**config.mk**
```make
export PLATFORM = asap7
export DESIGN_NAME = sb_hs_partner_responder
export DESIGN_NICKNAME = d
export VERILOG_FILES = /design/src/rtl/sb_hs_partner_responder.sv
export SDC_FILE = /design/constraint.sdc
export NUM_CORES = 1
export LEC_CHECK = 0
export ABC_AREA = 1
export BUFFER_PORTS_ARGS = -buffer_cell BUFx2_ASAP7_75t_R
export CORE_AREA = 3 3 10.1 8.9
export CORNER = WC
export DETAILED_ROUTE_END_ITERATION = 10
export DIE_AREA = 0 0 13.1 11.9
export PLACE_DENSITY = 0.63
export SLEW_MARGIN = 40
export SYNTH_ARGS = -nofsm -noshare
export SYNTH_HDL_FRONTEND = slang
export SYNTH_SLANG_ARGS = --single-unit
```
**constraint.sdc**
```tcl
# times in ps, capacitances in fF
create_clock -name i_clk -period 670 [get_ports i_clk]
set_clock_uncertainty 15 [all_clocks]
set_input_delay 33.5 -clock i_clk [delete_from_list [all_inputs] [get_ports i_clk]]
set_output_delay 33.5 -clock i_clk [all_outputs]
set_load 2 [all_outputs]
```
**src/rtl/sb_hs_partner_responder.sv**
```systemverilog
// ============================================================================
// Module   : sb_hs_partner_responder
// Brief    : Sideband partner handshake responder. It matches a request against
//            a table of request/response pairs and drives the paired response
//            once the local TX path is idle. Optional macro SB_HS_RESP_RETRY_EN
//            lets a repeated request from COMPLETE re-send the response.
// Revision : 1.0 - initial release
// ============================================================================
`default_nettype none

module sb_hs_partner_responder #(
    parameter int SB_MSG_WIDTH   = 4,
    parameter int NUM_PAIRS      = 2,
    parameter logic [NUM_PAIRS*SB_MSG_WIDTH-1:0] REQ_CODES  = {4'd13, 4'd15},
    parameter logic [NUM_PAIRS*SB_MSG_WIDTH-1:0] RESP_CODES = {4'd12, 4'd14},
    parameter int TIMEOUT_CYCLES = 200,
    parameter int TIMEOUT_W      = 8,
    localparam int IDX_W = (NUM_PAIRS > 1) ? $clog2(NUM_PAIRS) : 1
) (
    input  logic                    i_clk,
    input  logic                    i_rst,
    input  logic                    i_en,
    input  logic [NUM_PAIRS-1:0]    i_pair_mask,
    input  logic                    i_msg_valid,
    input  logic [SB_MSG_WIDTH-1:0] i_Rx_SbMessage,
    input  logic                    i_module_valid,
    input  logic                    i_falling_edge_busy,
    output logic [SB_MSG_WIDTH-1:0] o_TX_SbMessage,
    output logic                    o_valid,
    output logic                    o_end,
    output logic [IDX_W-1:0]        o_pair_idx,
    output logic                    o_timeout
);

    typedef enum logic [2:0] {
        S_IDLE          = 3'd0,
        S_WAIT_REQ      = 3'd1,
        S_WAIT_BUSY_CLR = 3'd2,
        S_SEND_RESP     = 3'd3,
        S_COMPLETE      = 3'd4,
        S_TIMEOUT       = 3'd5
    } state_t;

    localparam logic [TIMEOUT_W-1:0] C_TO_LAST =
        TIMEOUT_W'((TIMEOUT_CYCLES > 0) ? (TIMEOUT_CYCLES - 1) : 0);
    localparam logic C_TO_ENABLED = (TIMEOUT_CYCLES != 0);

    logic [SB_MSG_WIDTH-1:0] w_req_code  [NUM_PAIRS];
    logic [SB_MSG_WIDTH-1:0] w_resp_code [NUM_PAIRS];

    for (genvar g = 0; g < NUM_PAIRS; g++) begin : g_codes
        assign w_req_code[g]  = REQ_CODES[g*SB_MSG_WIDTH +: SB_MSG_WIDTH];
        assign w_resp_code[g] = RESP_CODES[g*SB_MSG_WIDTH +: SB_MSG_WIDTH];
    end

    state_t                  r_state_q, w_state_d;
    logic [TIMEOUT_W-1:0]    r_cnt_q, w_cnt_d;
    logic [IDX_W-1:0]        r_idx_q, w_idx_d;
    logic [SB_MSG_WIDTH-1:0] r_tx_q, w_tx_d;
    logic                    r_valid_q, w_valid_d;
    logic                    r_end_q, w_end_d;
    logic                    r_timeout_q, w_timeout_d;

    logic                    w_hit;
    logic [IDX_W-1:0]        w_hit_idx;
    logic                    w_to_expire;

    // Descending scan so the lowest matching pair is the one left standing.
    always_comb begin
        w_hit     = 1'b0;
        w_hit_idx = '0;
        for (int k = NUM_PAIRS - 1; k >= 0; k--) begin
            if (i_msg_valid && (i_Rx_SbMessage == w_req_code[k]) && i_pair_mask[k]) begin
                w_hit     = 1'b1;
                w_hit_idx = IDX_W'(k);
            end
        end
    end

`ifdef SB_HS_RESP_RETRY_EN
    logic w_same_hit;
    assign w_same_hit = i_msg_valid && (i_Rx_SbMessage == w_req_code[r_idx_q])
                        && i_pair_mask[r_idx_q];
`endif

    assign w_to_expire = C_TO_ENABLED && (r_cnt_q == C_TO_LAST);

    always_comb begin
        w_state_d = r_state_q;
        if (r_state_q != S_IDLE && !i_en) begin
            w_state_d = S_IDLE;
        end else begin
            case (r_state_q)
                S_IDLE: begin
                    if (i_en) w_state_d = S_WAIT_REQ;
                end
                S_WAIT_REQ: begin
                    if (w_hit)            w_state_d = S_WAIT_BUSY_CLR;
                    else if (w_to_expire) w_state_d = S_TIMEOUT;
                end
                S_WAIT_BUSY_CLR: begin
                    if (!i_module_valid) w_state_d = S_SEND_RESP;
                end
                S_SEND_RESP: begin
                    if (i_falling_edge_busy) w_state_d = S_COMPLETE;
                end
                S_COMPLETE: begin
`ifdef SB_HS_RESP_RETRY_EN
                    if (w_same_hit) w_state_d = S_WAIT_BUSY_CLR;
`else
                    w_state_d = S_COMPLETE;
`endif
                end
                S_TIMEOUT: w_state_d = S_TIMEOUT;
                default:   w_state_d = S_IDLE;
            endcase
        end
    end

    always_comb begin
        w_cnt_d = '0;
        if (C_TO_ENABLED && r_state_q == S_WAIT_REQ && w_state_d == S_WAIT_REQ) begin
            w_cnt_d = r_cnt_q + 1'b1;
        end

        w_idx_d = r_idx_q;
        if (w_state_d == S_IDLE) begin
            w_idx_d = '0;
        end else if (r_state_q == S_WAIT_REQ && w_state_d == S_WAIT_BUSY_CLR) begin
            w_idx_d = w_hit_idx;
        end

        // Outputs follow the next state so they line up with state entry.
        w_valid_d   = (w_state_d == S_SEND_RESP);
        w_end_d     = (w_state_d == S_COMPLETE);
        w_timeout_d = (w_state_d == S_TIMEOUT);
        w_tx_d      = w_valid_d ? w_resp_code[w_idx_d] : '0;
    end

    always_ff @(posedge i_clk or posedge i_rst) begin
        if (i_rst) begin
            r_state_q   <= S_IDLE;
            r_cnt_q     <= '0;
            r_idx_q     <= '0;
            r_tx_q      <= '0;
            r_valid_q   <= 1'b0;
            r_end_q     <= 1'b0;
            r_timeout_q <= 1'b0;
        end else begin
            r_state_q   <= w_state_d;
            r_cnt_q     <= w_cnt_d;
            r_idx_q     <= w_idx_d;
            r_tx_q      <= w_tx_d;
            r_valid_q   <= w_valid_d;
            r_end_q     <= w_end_d;
            r_timeout_q <= w_timeout_d;
        end
    end

    assign o_TX_SbMessage = r_tx_q;
    assign o_valid        = r_valid_q;
    assign o_end          = r_end_q;
    assign o_pair_idx     = r_idx_q;
    assign o_timeout      = r_timeout_q;

endmodule

`default_nettype wire

```
* After elaboration in Yosys (flattened, before gate mapping)
Index checks and enable logic that the tools add are counted.
Cells by class: add/sub/neg operators 1, multiply operators 0, divide/modulo/power cells 0, $lt $le $gt $ge 1, eq/ne operators 13, shift-type cells 0, muxes and demuxes 17, bitwise operators 1, reductions and logical operators 11
Operators by type and width (number):
- two-way mux 3 bit | 6
- case mux 3 bit (6 select lines) | 1
- equality test 3 x 2 -> 1 bit (second input constant) | 4
- equality test 3 bit (second input constant) | 4
- two-way mux 4 bit | 3
- adder 8 x 1 -> 8 bit (second input constant) | 1
- equality test 4 bit (second input constant) | 2
- equality test 8 bit (second input constant) | 1
- two-way mux 8 bit | 1
- logical AND 1 bit | 7
- equality test 3 x 1 -> 1 bit (second input constant) | 2
- zero test 3 bit | 2
- two-way mux 1 bit | 5
- nonzero test 3 bit | 1
- greater-or-equal comparator 2 bit (second input constant) | 1
- two-way mux 2 bit | 1
- inverter 1 -> 2 bit | 1
- zero test 1 bit | 1
Word-level totals: flip-flop bits (word level) 19, bits in latches 0, bits in writable memories 0, ROM bits 0, bits of input ports 12, word-level logic and storage cells 51, memories 0

* Logic depth before layout (Yosys ltp)
Gate-level depths: netlist (run 1).
depth in word-level cells 17, mapped depth 10

* Worst setup path after synthesis (run 1)
OpenSTA, ideal clock, no wires.
kind register to register, from reg r_state_q[1], to reg r_cnt_q[0], data arrival time 390.5 ps, data required time 638.4 ps, slack 247.9 ps, stages on the path, launching flop included 9, buffers on the path 0, period minus slack after synthesis 422.1 ps, cell sequence DFFASRHQNx1 AND2x2 NAND2x1 AND2x4 INVx1 NAND2x2 INVx4 NAND2x2 NOR3x1
RTL lines:
- from (decl) | RTL line 56 | state_t r_state_q, w_state_d;
- from (signal assigned) | RTL line 150 | r_state_q <= w_state_d;
- equality test 3 bit, or another cell as far along | RTL line 93 | case (r_state_q)
- case mux 3 bit (6 select lines) or logical AND 1 bit (tied branches) | RTL line 93, 90
- two-way mux 3 bit (*) | RTL line 90 | if (r_state_q != S_IDLE && !i_en) begin
- named net w_state_d[0] | RTL line 56
- equality test 3 x 1 -> 1 bit (*) | RTL line 122 | if (C_TO_ENABLED && r_state_q == S_WAIT_REQ && w_state_d == S_WAIT_REQ) begin
- logical AND 1 bit (*) | RTL line 122
- two-way mux 8 bit (*) | RTL line 122
- named net w_cnt_d[0] | RTL line 57 | logic [TIMEOUT_W-1:0] r_cnt_q, w_cnt_d;
- to (signal assigned) | RTL line 151 | r_cnt_q <= w_cnt_d;
- to (decl) | RTL line 57
Mark *: on every way through the listed nets, which the timed path passes. The rest lies on a longest branch.

* Final worst setup path (run 1)
from reg r_state_q[0], to reg r_cnt_q[1]
Between the ends: longest elaborated chain between the ends 7
Ends and longest elaborated chain:
- two-way mux 3 bit | RTL line 99 | else if (w_to_expire) w_state_d = S_TIMEOUT;
- two-way mux 3 bit | RTL line 98 | if (w_hit) w_state_d = S_WAIT_BUSY_CLR;
- case mux 3 bit (6 select lines) | RTL line 93
- two-way mux 3 bit | RTL line 90
- equality test 3 x 1 -> 1 bit | RTL line 122
- logical AND 1 bit (*) | RTL line 122
- two-way mux 8 bit (*) | RTL line 122
- named net w_cnt_d[1] | RTL line 57
Marked as above.

==> out/metrics.cfg, run 1 <==
[sta]
rsz0062_at_grt=false
worst_pin_slew_ps=173
post-route-min-period_ps=474
slew-limit-headroom_pct=45.9
setup_viol=0
slew_violations=0
timing.setup.tns_ps=0
hold_violations=0
layout_worst_path_cycle_share_pct=70.7
fmax_mhz=2110

[finish]
register_area_um2=6.07
fill_cells=207
final_core_util_pct=49.5
diodes=0
fin_nets=162
drive_gt1_share_pct=32.2
multi_input_area_um2=7.92
area_delta_synth_final_pct=21.8

[logic_synthesis]
yosys_warnings=1
synth_comb_area_leader=simple AND/OR/NAND/NOR gates
seq_area_frac_synth_pct=39.0
syn_area_um2=15.5
ys_ff_latch=16
yosys.area_share.xor_xnor_pct=6.19
postSynthAreaPerCell_um2=0.136
syn_inst=114
synth_compound_area_share_pct=8.26
yosys.area_share.simple_pct=36.5
synth_adder_area_share_pct=0
yosysUniqueCellTypes=28

[die]
die-height_um=11.9
core_um2=38.2
ios=20
die_w_um=13.1
dieArea_um2=156
rows=20
initial_core_util_pct=40.7

[place]
hpwl_um=235
gp_congestion=0.512
portBuffers=18

[routing]
viasPerCell=4.94
vias=934
wl_um=268
drtIter0Drc=9
drc=0
wl_per_cell_um=1.42
drtPass1Iterations=2
ant_nets=0

[cts]
clkTransAtPathRegs_ps=46
cts_buffer_depth=2
htree_num_levels=1
cts_tree=done
ctsResizeCount=0
clkSinkCount=16
cts_hold_buf=2
cts_buffers=3
clk_latency_ps=65
cts_root_buf=BUFx2
cts_setup_buffers=0

[setup_path]
cp-start-kind=flip-flop
r2r_cells=7
crit_fanout=8
r2r-end=r_cnt_q[1]$_DFF_PP0_
crit_required_ps=712
arrival_ps=516
timing.rr.start=r_state_q[0]$_DFF_PP0_
criticalPathCategory=reg -> reg
cp-end-kind=flip-flop
regToRegSetupSlack_ps=196

[pwr]
combPwrFrac_pct=60.9
peakVddDrop_mv=1.78
p_total_w=0.000103
p_leak_nw=184
p_int_w=0.0000482
sw_frac_of_total_pct=53.1
switchingPower_w=0.0000548
sequentialPowerShare_pct=24.9
clock_power_share_pct=14.2
power_density_mw_per_mm2=5450

[job]
maxCapViolCount=0

[global_route]
grt-ovfl-total=0
grt_pass1_wl_um=438
first_global_vias=947
grt_max_degree=17
gr-usage-all-layers_pct=2.24

[hold_path]
hp-class=in -> async

[run_status]
status=finished, final reports clean

stage by stage:
step	setup slack (ps)	area, um^2	hold WS [ps]	instances
after floorplan	248	16.2	41.2	129
after global placement	203	18.4	84.3	183
after detailed placement	197	18.4	52.8	183
after CTS	194	18.9	20.9	189
after global routing	174	18.9	22.1	189
final	196	18.9	20.3	189
worst max-delay path: stages, from the launching register on:
cell         delay (ps)
DFFASRHQNx1         132
INVx3                32
AND3x2               61
NAND2x1              24
INVx1                17
AOI211x1             43
OAI21x1              96
NOR3x1               44
placed cells by master (no fill, tap or decap):
master	count
BUFx2	23
INVx1	19
DFFASRHQNx1	16
TIEHIx1	16
NAND2x1	10
NOR2x1	8
NOR3x1	8
AND2x2	7
NAND3x1	5
AND3x1	5
AOI21x1	5
OAI21x1	3
XOR2x2	3
XNOR2x2	3
INVx2	2
INVx3	2
NAND2x2	2
AO21x1	2
NOR2x2	1
AND3x2	1
AND2x4	1
INVx4	1
AOI211x1	1
AND4x1	1
OR2x2	1
OR3x1	1
TIELOx1	1
BUFx8	1
logic make-up (layout without fill, tap and decap cells):
kind of cell | after synthesis | count (layout)
flip-flops | 16 | 16
AO/OA/AOI/OAI | 11 | 11
XOR/XNOR | 6 | 6
other | 2 | 17
AND/OR/NAND/NOR | 51 | 51
buffers and inverters | 28 | 48
cell type report:
class | count | share of cell area [%]
Tap cell | 40 | 6.16
Timing Repair Buffer | 20 | 7.70
Tie cell | 17 | 3.93
Inverter | 24 | 6.24
Multi-Input combinational cell | 68 | 41.8
Clock buffer | 4 | 2.08
Sequential cell | 16 | 32.0
synth_stat cells (all sizes together):
cell,instances,share of area (%)
AO21,2,1.1
NOR3,8,8.3
XNOR2,3,3.1
AND2,8,4.9
NAND3,5,5.2
DFFASRHQN,16,39
TIEHI,1,0.28
AOI21,5,3.8
NAND2,12,7.5
OAI21,3,2.3
BUF,4,2.0
AOI211,1,1.1
TIELO,1,0.28
NOR2,9,5.4
INV,24,7.5
XOR2,3,3.1
AND3,6,3.5
AND4,1,0.66
OR3,1,0.56
OR2,1,0.56
state kept, by name (all words and copies together) (netlist names):
register,count
o_timeout,1
r_state_q,3
o_TX_SbMessage,2
o_pair_idx,1
o_end,1
r_cnt_q,8
worst max-delay path by stage:
stage | start | slack [ps] | endpoint | cells past startpoint
global route | r_state_q[0]$_DFF_PP0_ | 174 | r_cnt_q[3]$_DFF_PP0_ | 7
global placement | r_state_q[0]$_DFF_PP0_ | 203 | r_cnt_q[3]$_DFF_PP0_ | 7
floorplan | r_state_q[1]$_DFF_PP0_ | 248 | r_cnt_q[0]$_DFF_PP0_ | 8
finish | r_state_q[0]$_DFF_PP0_ | 196 | r_cnt_q[1]$_DFF_PP0_ | 7
CTS | r_state_q[0]$_DFF_PP0_ | 194 | r_cnt_q[7]$_DFF_PP0_ | 7
detailed placement | r_state_q[0]$_DFF_PP0_ | 197 | r_cnt_q[3]$_DFF_PP0_ | 7
metal layers:
layer	share of wire, %	wire length [um]	track usage (%)	up-vias
M7	0	0	0	-
M6	0	0	0	0
M5	10	27	1.53	0
M4	9.3	25	1.35	12
M3	40	108	3.69	36
M2	39	105	4.59	488
M1	-	-	-	398
power groups by stage:
stage / clock, W / combinational [W] / sequential, W
after floorplan: 0 / 0.0000575 / 0.0000257
after global placement: 0 / 0.0000631 / 0.0000262
after detailed placement: 0 / 0.0000633 / 0.0000262
after CTS: 0.0000149 / 0.0000636 / 0.0000257
after global routing: 0.0000154 / 0.0000663 / 0.0000260
final: 0.0000147 / 0.0000628 / 0.0000256
No activity file was read; power rests on OpenSTA's default activity.
==> run 2, diff against run 1 <==
ABC_AREA = 0   (was 1)
CORE_AREA = 3 3 9.8 8.7   (was 3 3 10.1 8.9)
DIE_AREA = 0 0 12.8 11.7   (was 0 0 13.1 11.9)
PLACE_DENSITY = 0.66   (was 0.63)
clock period = 420 ps   (was 670 ps; I/O delays follow)
==> out/metrics.cfg, run 2 <==
[routing]
drtIter0Drc=9
vias=1048
wl_m4_um=46
drtPass1Iterations=2
wl_per_cell_um=1.55
drc=0
ant_nets=0
viasPerCell=5.60
wl_um=290
m3_length_um=124
wirelength_m2_um=111

[logic_synthesis]
yosys_most_used_dff=DFFASRHQNx1
yosys_warnings=1
ys_ff_latch=16
syn_inst=101
yosys.area.top_type=DFFASRHQNx1
async_flop_share_pct=100
synth_area_leaders=DFFASRHQNx1 42%, AND4x1 7.2%, XOR2x2 5.6%
synth.most_common_cell=DFFASRHQNx1
seq_area_frac_synth_pct=42.5
syn_area_um2=14.3
yosysUniqueCellTypes=31
synth_common_cells=16 x DFFASRHQNx1, 11 x INVx1, 10 x AND4x1
synth_top_area_share_pct=42.5
postSynthAreaPerCell_um2=0.141

[die]
die_w_um=12.8
die-height_um=11.7
dieArea_um2=150
ios=20
initial_core_util_pct=39.2
core_um2=36.5
rows=20

[place]
portBuffers=18
gp_congestion=0.492
dp_slack_ps=11.6
place_inst=178
hpwl_um=238

[sta]
layout_worst_path_cycle_share_pct=96.3
setup_viol=0
rsz0062_at_grt=false
hold_violations=0
worst_pin_slew_ps=119
timing.setup.tns_ps=0
setup_slack_ps=15.6
slew_violations=0
post-route-min-period_ps=404
fmax_mhz=2470
slew-limit-headroom_pct=62.8
holdWs_ps=8.12

[pwr]
combPwrFrac_pct=44.9
sequentialPowerShare_pct=31.4
p_total_w=0.0000964
clock_power_share_pct=23.7
p_int_w=0.0000598
peakVddDrop_mv=1.90
p_leak_nw=199
switchingPower_w=0.0000363
sw_frac_of_total_pct=37.7
power_density_mw_per_mm2=5250

[cts]
clk_latency_ps=65
cts_buffer_depth=2
clkTransAtPathRegs_ps=45
cts_buffers=3
cts_tree=done
clkSinkCount=16
htree_num_levels=1
cts_root_buf=BUFx2

[setup_path]
crit_required_ps=449
cp-end-kind=flip-flop
cp-start-kind=flip-flop
arrival_ps=434
crit_fanout=7
criticalPathCategory=reg -> reg
r2r_cells=5

[job]
maxCapViolCount=0

[finish]
fin_nets=160
largest_reg_flops=8
register_area_um2=6.07
area_delta_synth_final_pct=28.7
final_common_cell=BUFx2
diodes=0
largest_register=r_cnt_q
final_cell_mix=34 x BUFx2, 16 x DFFASRHQNx1, 16 x TIEHIx1
multi_input_area_um2=6.81
fin_cells=187
fill_cells=201
drive_gt1_share_pct=44.9

[global_route]
grt_pass1_wl_um=455
grt-ovfl-total=0
first_global_vias=960
grt_max_degree=17
gr-usage-all-layers_pct=2.36

[run_status]
status=finished, final reports clean

[hold_path]
hp-class=in -> async

[run 2: cell types whose count changed after synthesis, moves of 3 or more]
cell	delta
NAND2x1	-4
NAND3x1	-5
AND4x1	+9
OR4x1	+3
OR3x1	+4
NOR3x1	-7
INVx1	-9
AOI21x1	-4
AND3x1	-3
NOR2x1	-5
[run 2: repair_timing]
item,in CTS,in global routing
hold buffers,4,0
setup buffers,0,1
setup endpoints to repair,0,1
resized for setup,0,0
endpoints found under the hold margin,18,0
[run 2: path summary, 6_finish.rpt]
path | startpoint | to | slack, ps
setup / recovery | r_state_q[2]$_DFF_PP0_ | r_cnt_q[7]$_DFF_PP0_ | 16
max in group asynchronous | i_rst | r_cnt_q[1]$_DFF_PP0_ | 344
hold reg to reg | o_pair_idx$_DFF_PP0_ | o_pair_idx$_DFF_PP0_ | 116
setup reg to reg | r_state_q[2]$_DFF_PP0_ | r_cnt_q[7]$_DFF_PP0_ | 16
min in group i_clk | i_pair_mask[1] | o_pair_idx$_DFF_PP0_ | 12
hold / removal | i_rst | o_end$_DFF_PP0_ | 8
[run 2: area by class of cell]
class / instances / area share [%]
tap: 40 / 6.35
timing repair buffer: 33 / 13.6
clock buffer: 4 / 2.14
sequential: 16 / 33.0
multi-input combinational: 63 / 37.1
tie: 17 / 4.05
inverter: 14 / 3.81
[run 2: through the flow]
step	util, %	area, um^2
after floorplan	-	14.9
after detailed placement	48.1	17.5
after global placement	48.1	17.5
after CTS	50.0	18.2
final	50.4	18.4
after global routing	50.4	18.4
[run 2: critical path: stages, from the launching register on]
cell	delay, ps
DFFASRHQNx1	139
INVx3	25
OR4x1	57
NAND2x1	30
OA31x2	60
AND4x2	54
[run 2: kinds of logic after synthesis]
kind of cell,after synthesis,share of synthesized area [%]
DFF,16,42.5
xor gates and xnor gates,6,6.74
buffers and inverters,20,9.19
other,2,0.613
and+or+nand+nor,45,31.1
AOI/OAI and AO/OA,12,9.91
[run 2: power by group through the flow]
stage | logic, W | registers [W] | clock network [W]
after floorplan | 0.0000323 | 0.0000316 | 0
after global placement | 0.0000422 | 0.0000310 | 0
after detailed placement | 0.0000423 | 0.0000310 | 0
after CTS | 0.0000430 | 0.0000304 | 0.0000230
after global routing | 0.0000454 | 0.0000306 | 0.0000242
final | 0.0000432 | 0.0000303 | 0.0000228
[run 2: metal layers]
layer	track usage, %	vias to the layer above	share of wire, %
M7	0	-	0
M6	0	0	0
M5	1.06	0	2.4
M4	1.58	5	16
M3	3.92	59	43
M2	5.11	566	38
M1	-	418	-
==> run 3, diff against run 2 <==
GPL_TIMING_DRIVEN = 0   (was unset)
==> out/metrics.cfg, run 3 (synthesis results as in run 2) <==
[run_status]
status=finished, final reports clean

[pwr]
p_leak_nw=203
peakVddDrop_mv=1.46
sw_frac_of_total_pct=39.6
combPwrFrac_pct=50.1
sequentialPowerShare_pct=32.5
power_density_mw_per_mm2=4930
switchingPower_w=0.0000360
clock_power_share_pct=17.4
p_int_w=0.0000546
p_total_w=0.0000909

[finish]
largest_register=r_cnt_q
largest_reg_flops=8
multi_input_area_um2=6.81
final_common_cell=BUFx2
fin_nets=162
register_area_um2=6.07
drive_gt1_share_pct=45.3
fill_cells=203
diodes=0
final_cell_mix=35 x BUFx2, 16 x DFFASRHQNx1, 16 x TIEHIx1
area_delta_synth_final_pct=29.0

[die]
die-height_um=11.7
core_um2=36.5
initial_core_util_pct=39.2
die_w_um=12.8
dieArea_um2=150
ios=20
rows=20

[routing]
wl_per_cell_um=1.56
drtPass1Iterations=4
wirelength_m2_um=118
drc=0
m3_length_um=120
drtIter0Drc=16
vias=1062
wl_um=293
wl_m4_um=46
ant_nets=0
viasPerCell=5.65

[sta]
holdWs_ps=12.3
setup_viol=0
slew-limit-headroom_pct=66.5
slew_violations=0
fmax_mhz=2430
layout_worst_path_cycle_share_pct=98.0
worst_pin_slew_ps=107
post-route-min-period_ps=412
rsz0062_at_grt=false
hold_violations=0

[global_route]
gr-usage-all-layers_pct=2.50
grt_pass1_wl_um=490
grt_max_degree=17
grt-ovfl-total=0
first_global_vias=998

[cts]
cts_buffers=3
clkSinkCount=16
clkTransAtPathRegs_ps=40
htree_num_levels=1
cts_root_buf=BUFx2
cts_tree=done
cts_buffer_depth=2
clk_latency_ps=63

[setup_path]
crit_required_ps=446
cp-startpoint=r_cnt_q[1]$_DFF_PP0_
criticalPathCategory=reg -> reg
cp-end-kind=flip-flop
r2r-end=r_cnt_q[7]$_DFF_PP0_
timing.rr.start=r_cnt_q[1]$_DFF_PP0_
regToRegSetupSlack_ps=8
r2r_cells=5
arrival_ps=437
crit_fanout=3
cp-start-kind=flip-flop

[hold_path]
hp-class=in -> async

[job]
maxCapViolCount=0

[place]
portBuffers=18
gp_congestion=0.490
hpwl_um=236

run 3: cell types whose count changed in the layout (fill, tap and decap cells not counted), sizes merged:
| cell | before | now |
|---|---|---|
| BUF | 37 | 38 |
run 3: layout make-up:
cell class / instances / area share (%)
clock buffers: 3 / 1.19
multi-input cells: 63 / 37.0
flip-flops and latches: 16 / 32.9
repair buffers: 30 / 12.0
plain buffers: 5 / 2.77
tie cells: 17 / 4.04
inverters: 14 / 3.80
well taps: 40 / 6.33
run 3: metal layers:
| metal | global-route usage (%) | share of wire [%] | vias to the layer above |
|---|---|---|---|
| M1 | - | - | 421 |
| M2 | 5.41 | 40 | 580 |
| M3 | 4.16 | 41 | 56 |
| M4 | 1.79 | 16 | 5 |
| M5 | 0.976 | 2.4 | 0 |
| M6 | 0 | 0 | 0 |
| M7 | 0 | 0 | - |
run 3: worst max-delay path: stages (launching register included):
cell and delay, ps:
DFFASRHQNx1 101, OR4x1 76, OR3x1 57, OR2x2 40, XOR2x2 49, AND4x2 51
run 3: how the worst max path moves through the flow:
stage | slack, ps | end | cells past startpoint
after floorplan | -5 | r_cnt_q[7]$_DFF_PP0_ | 5
after global placement | -16 | r_cnt_q[7]$_DFF_PP0_ | 5
after detailed placement | -21 | r_cnt_q[7]$_DFF_PP0_ | 5
after CTS | 0.8 | r_cnt_q[7]$_DFF_PP0_ | 5
after global routing | 0.9 | o_end$_DFF_PP0_ | 5
final | 8 | r_cnt_q[7]$_DFF_PP0_ | 5
run 3: metrics by stage:
step	util [%]	setup TNS [ps]	area, um^2	std cells	setup slack (ps)
after floorplan	-	-5.40	14.9	116	-5.40
after global placement	47.8	-16.4	17.4	174	-16.4
after detailed placement	47.8	-20.6	17.4	174	-20.6
after CTS	50.2	0	18.3	186	0.769
after global routing	50.5	0	18.4	188	0.941
final	50.5	0	18.4	188	8.30
run 3: power by group through the flow:
stage,Combinational (W),Clock (W),Sequential [W]
final,0.0000455,0.0000158,0.0000295
after global routing,0.0000479,0.0000175,0.0000297
after CTS,0.0000436,0.0000162,0.0000298
after detailed placement,0.0000379,0,0.0000323
after global placement,0.0000373,0,0.0000322
after floorplan,0.0000323,0,0.0000316
run 3: repair_timing:
| action | in CTS | in global routing |
|---|---|---|
| endpoints found under the setup margin | 1 | 2 |
| endpoints found under the hold margin | 18 | 0 |
| resized for setup | 0 | 1 |
| pin swaps | 0 | 1 |
| hold buffers | 4 | 0 |
| setup buffers | 5 | 3 |
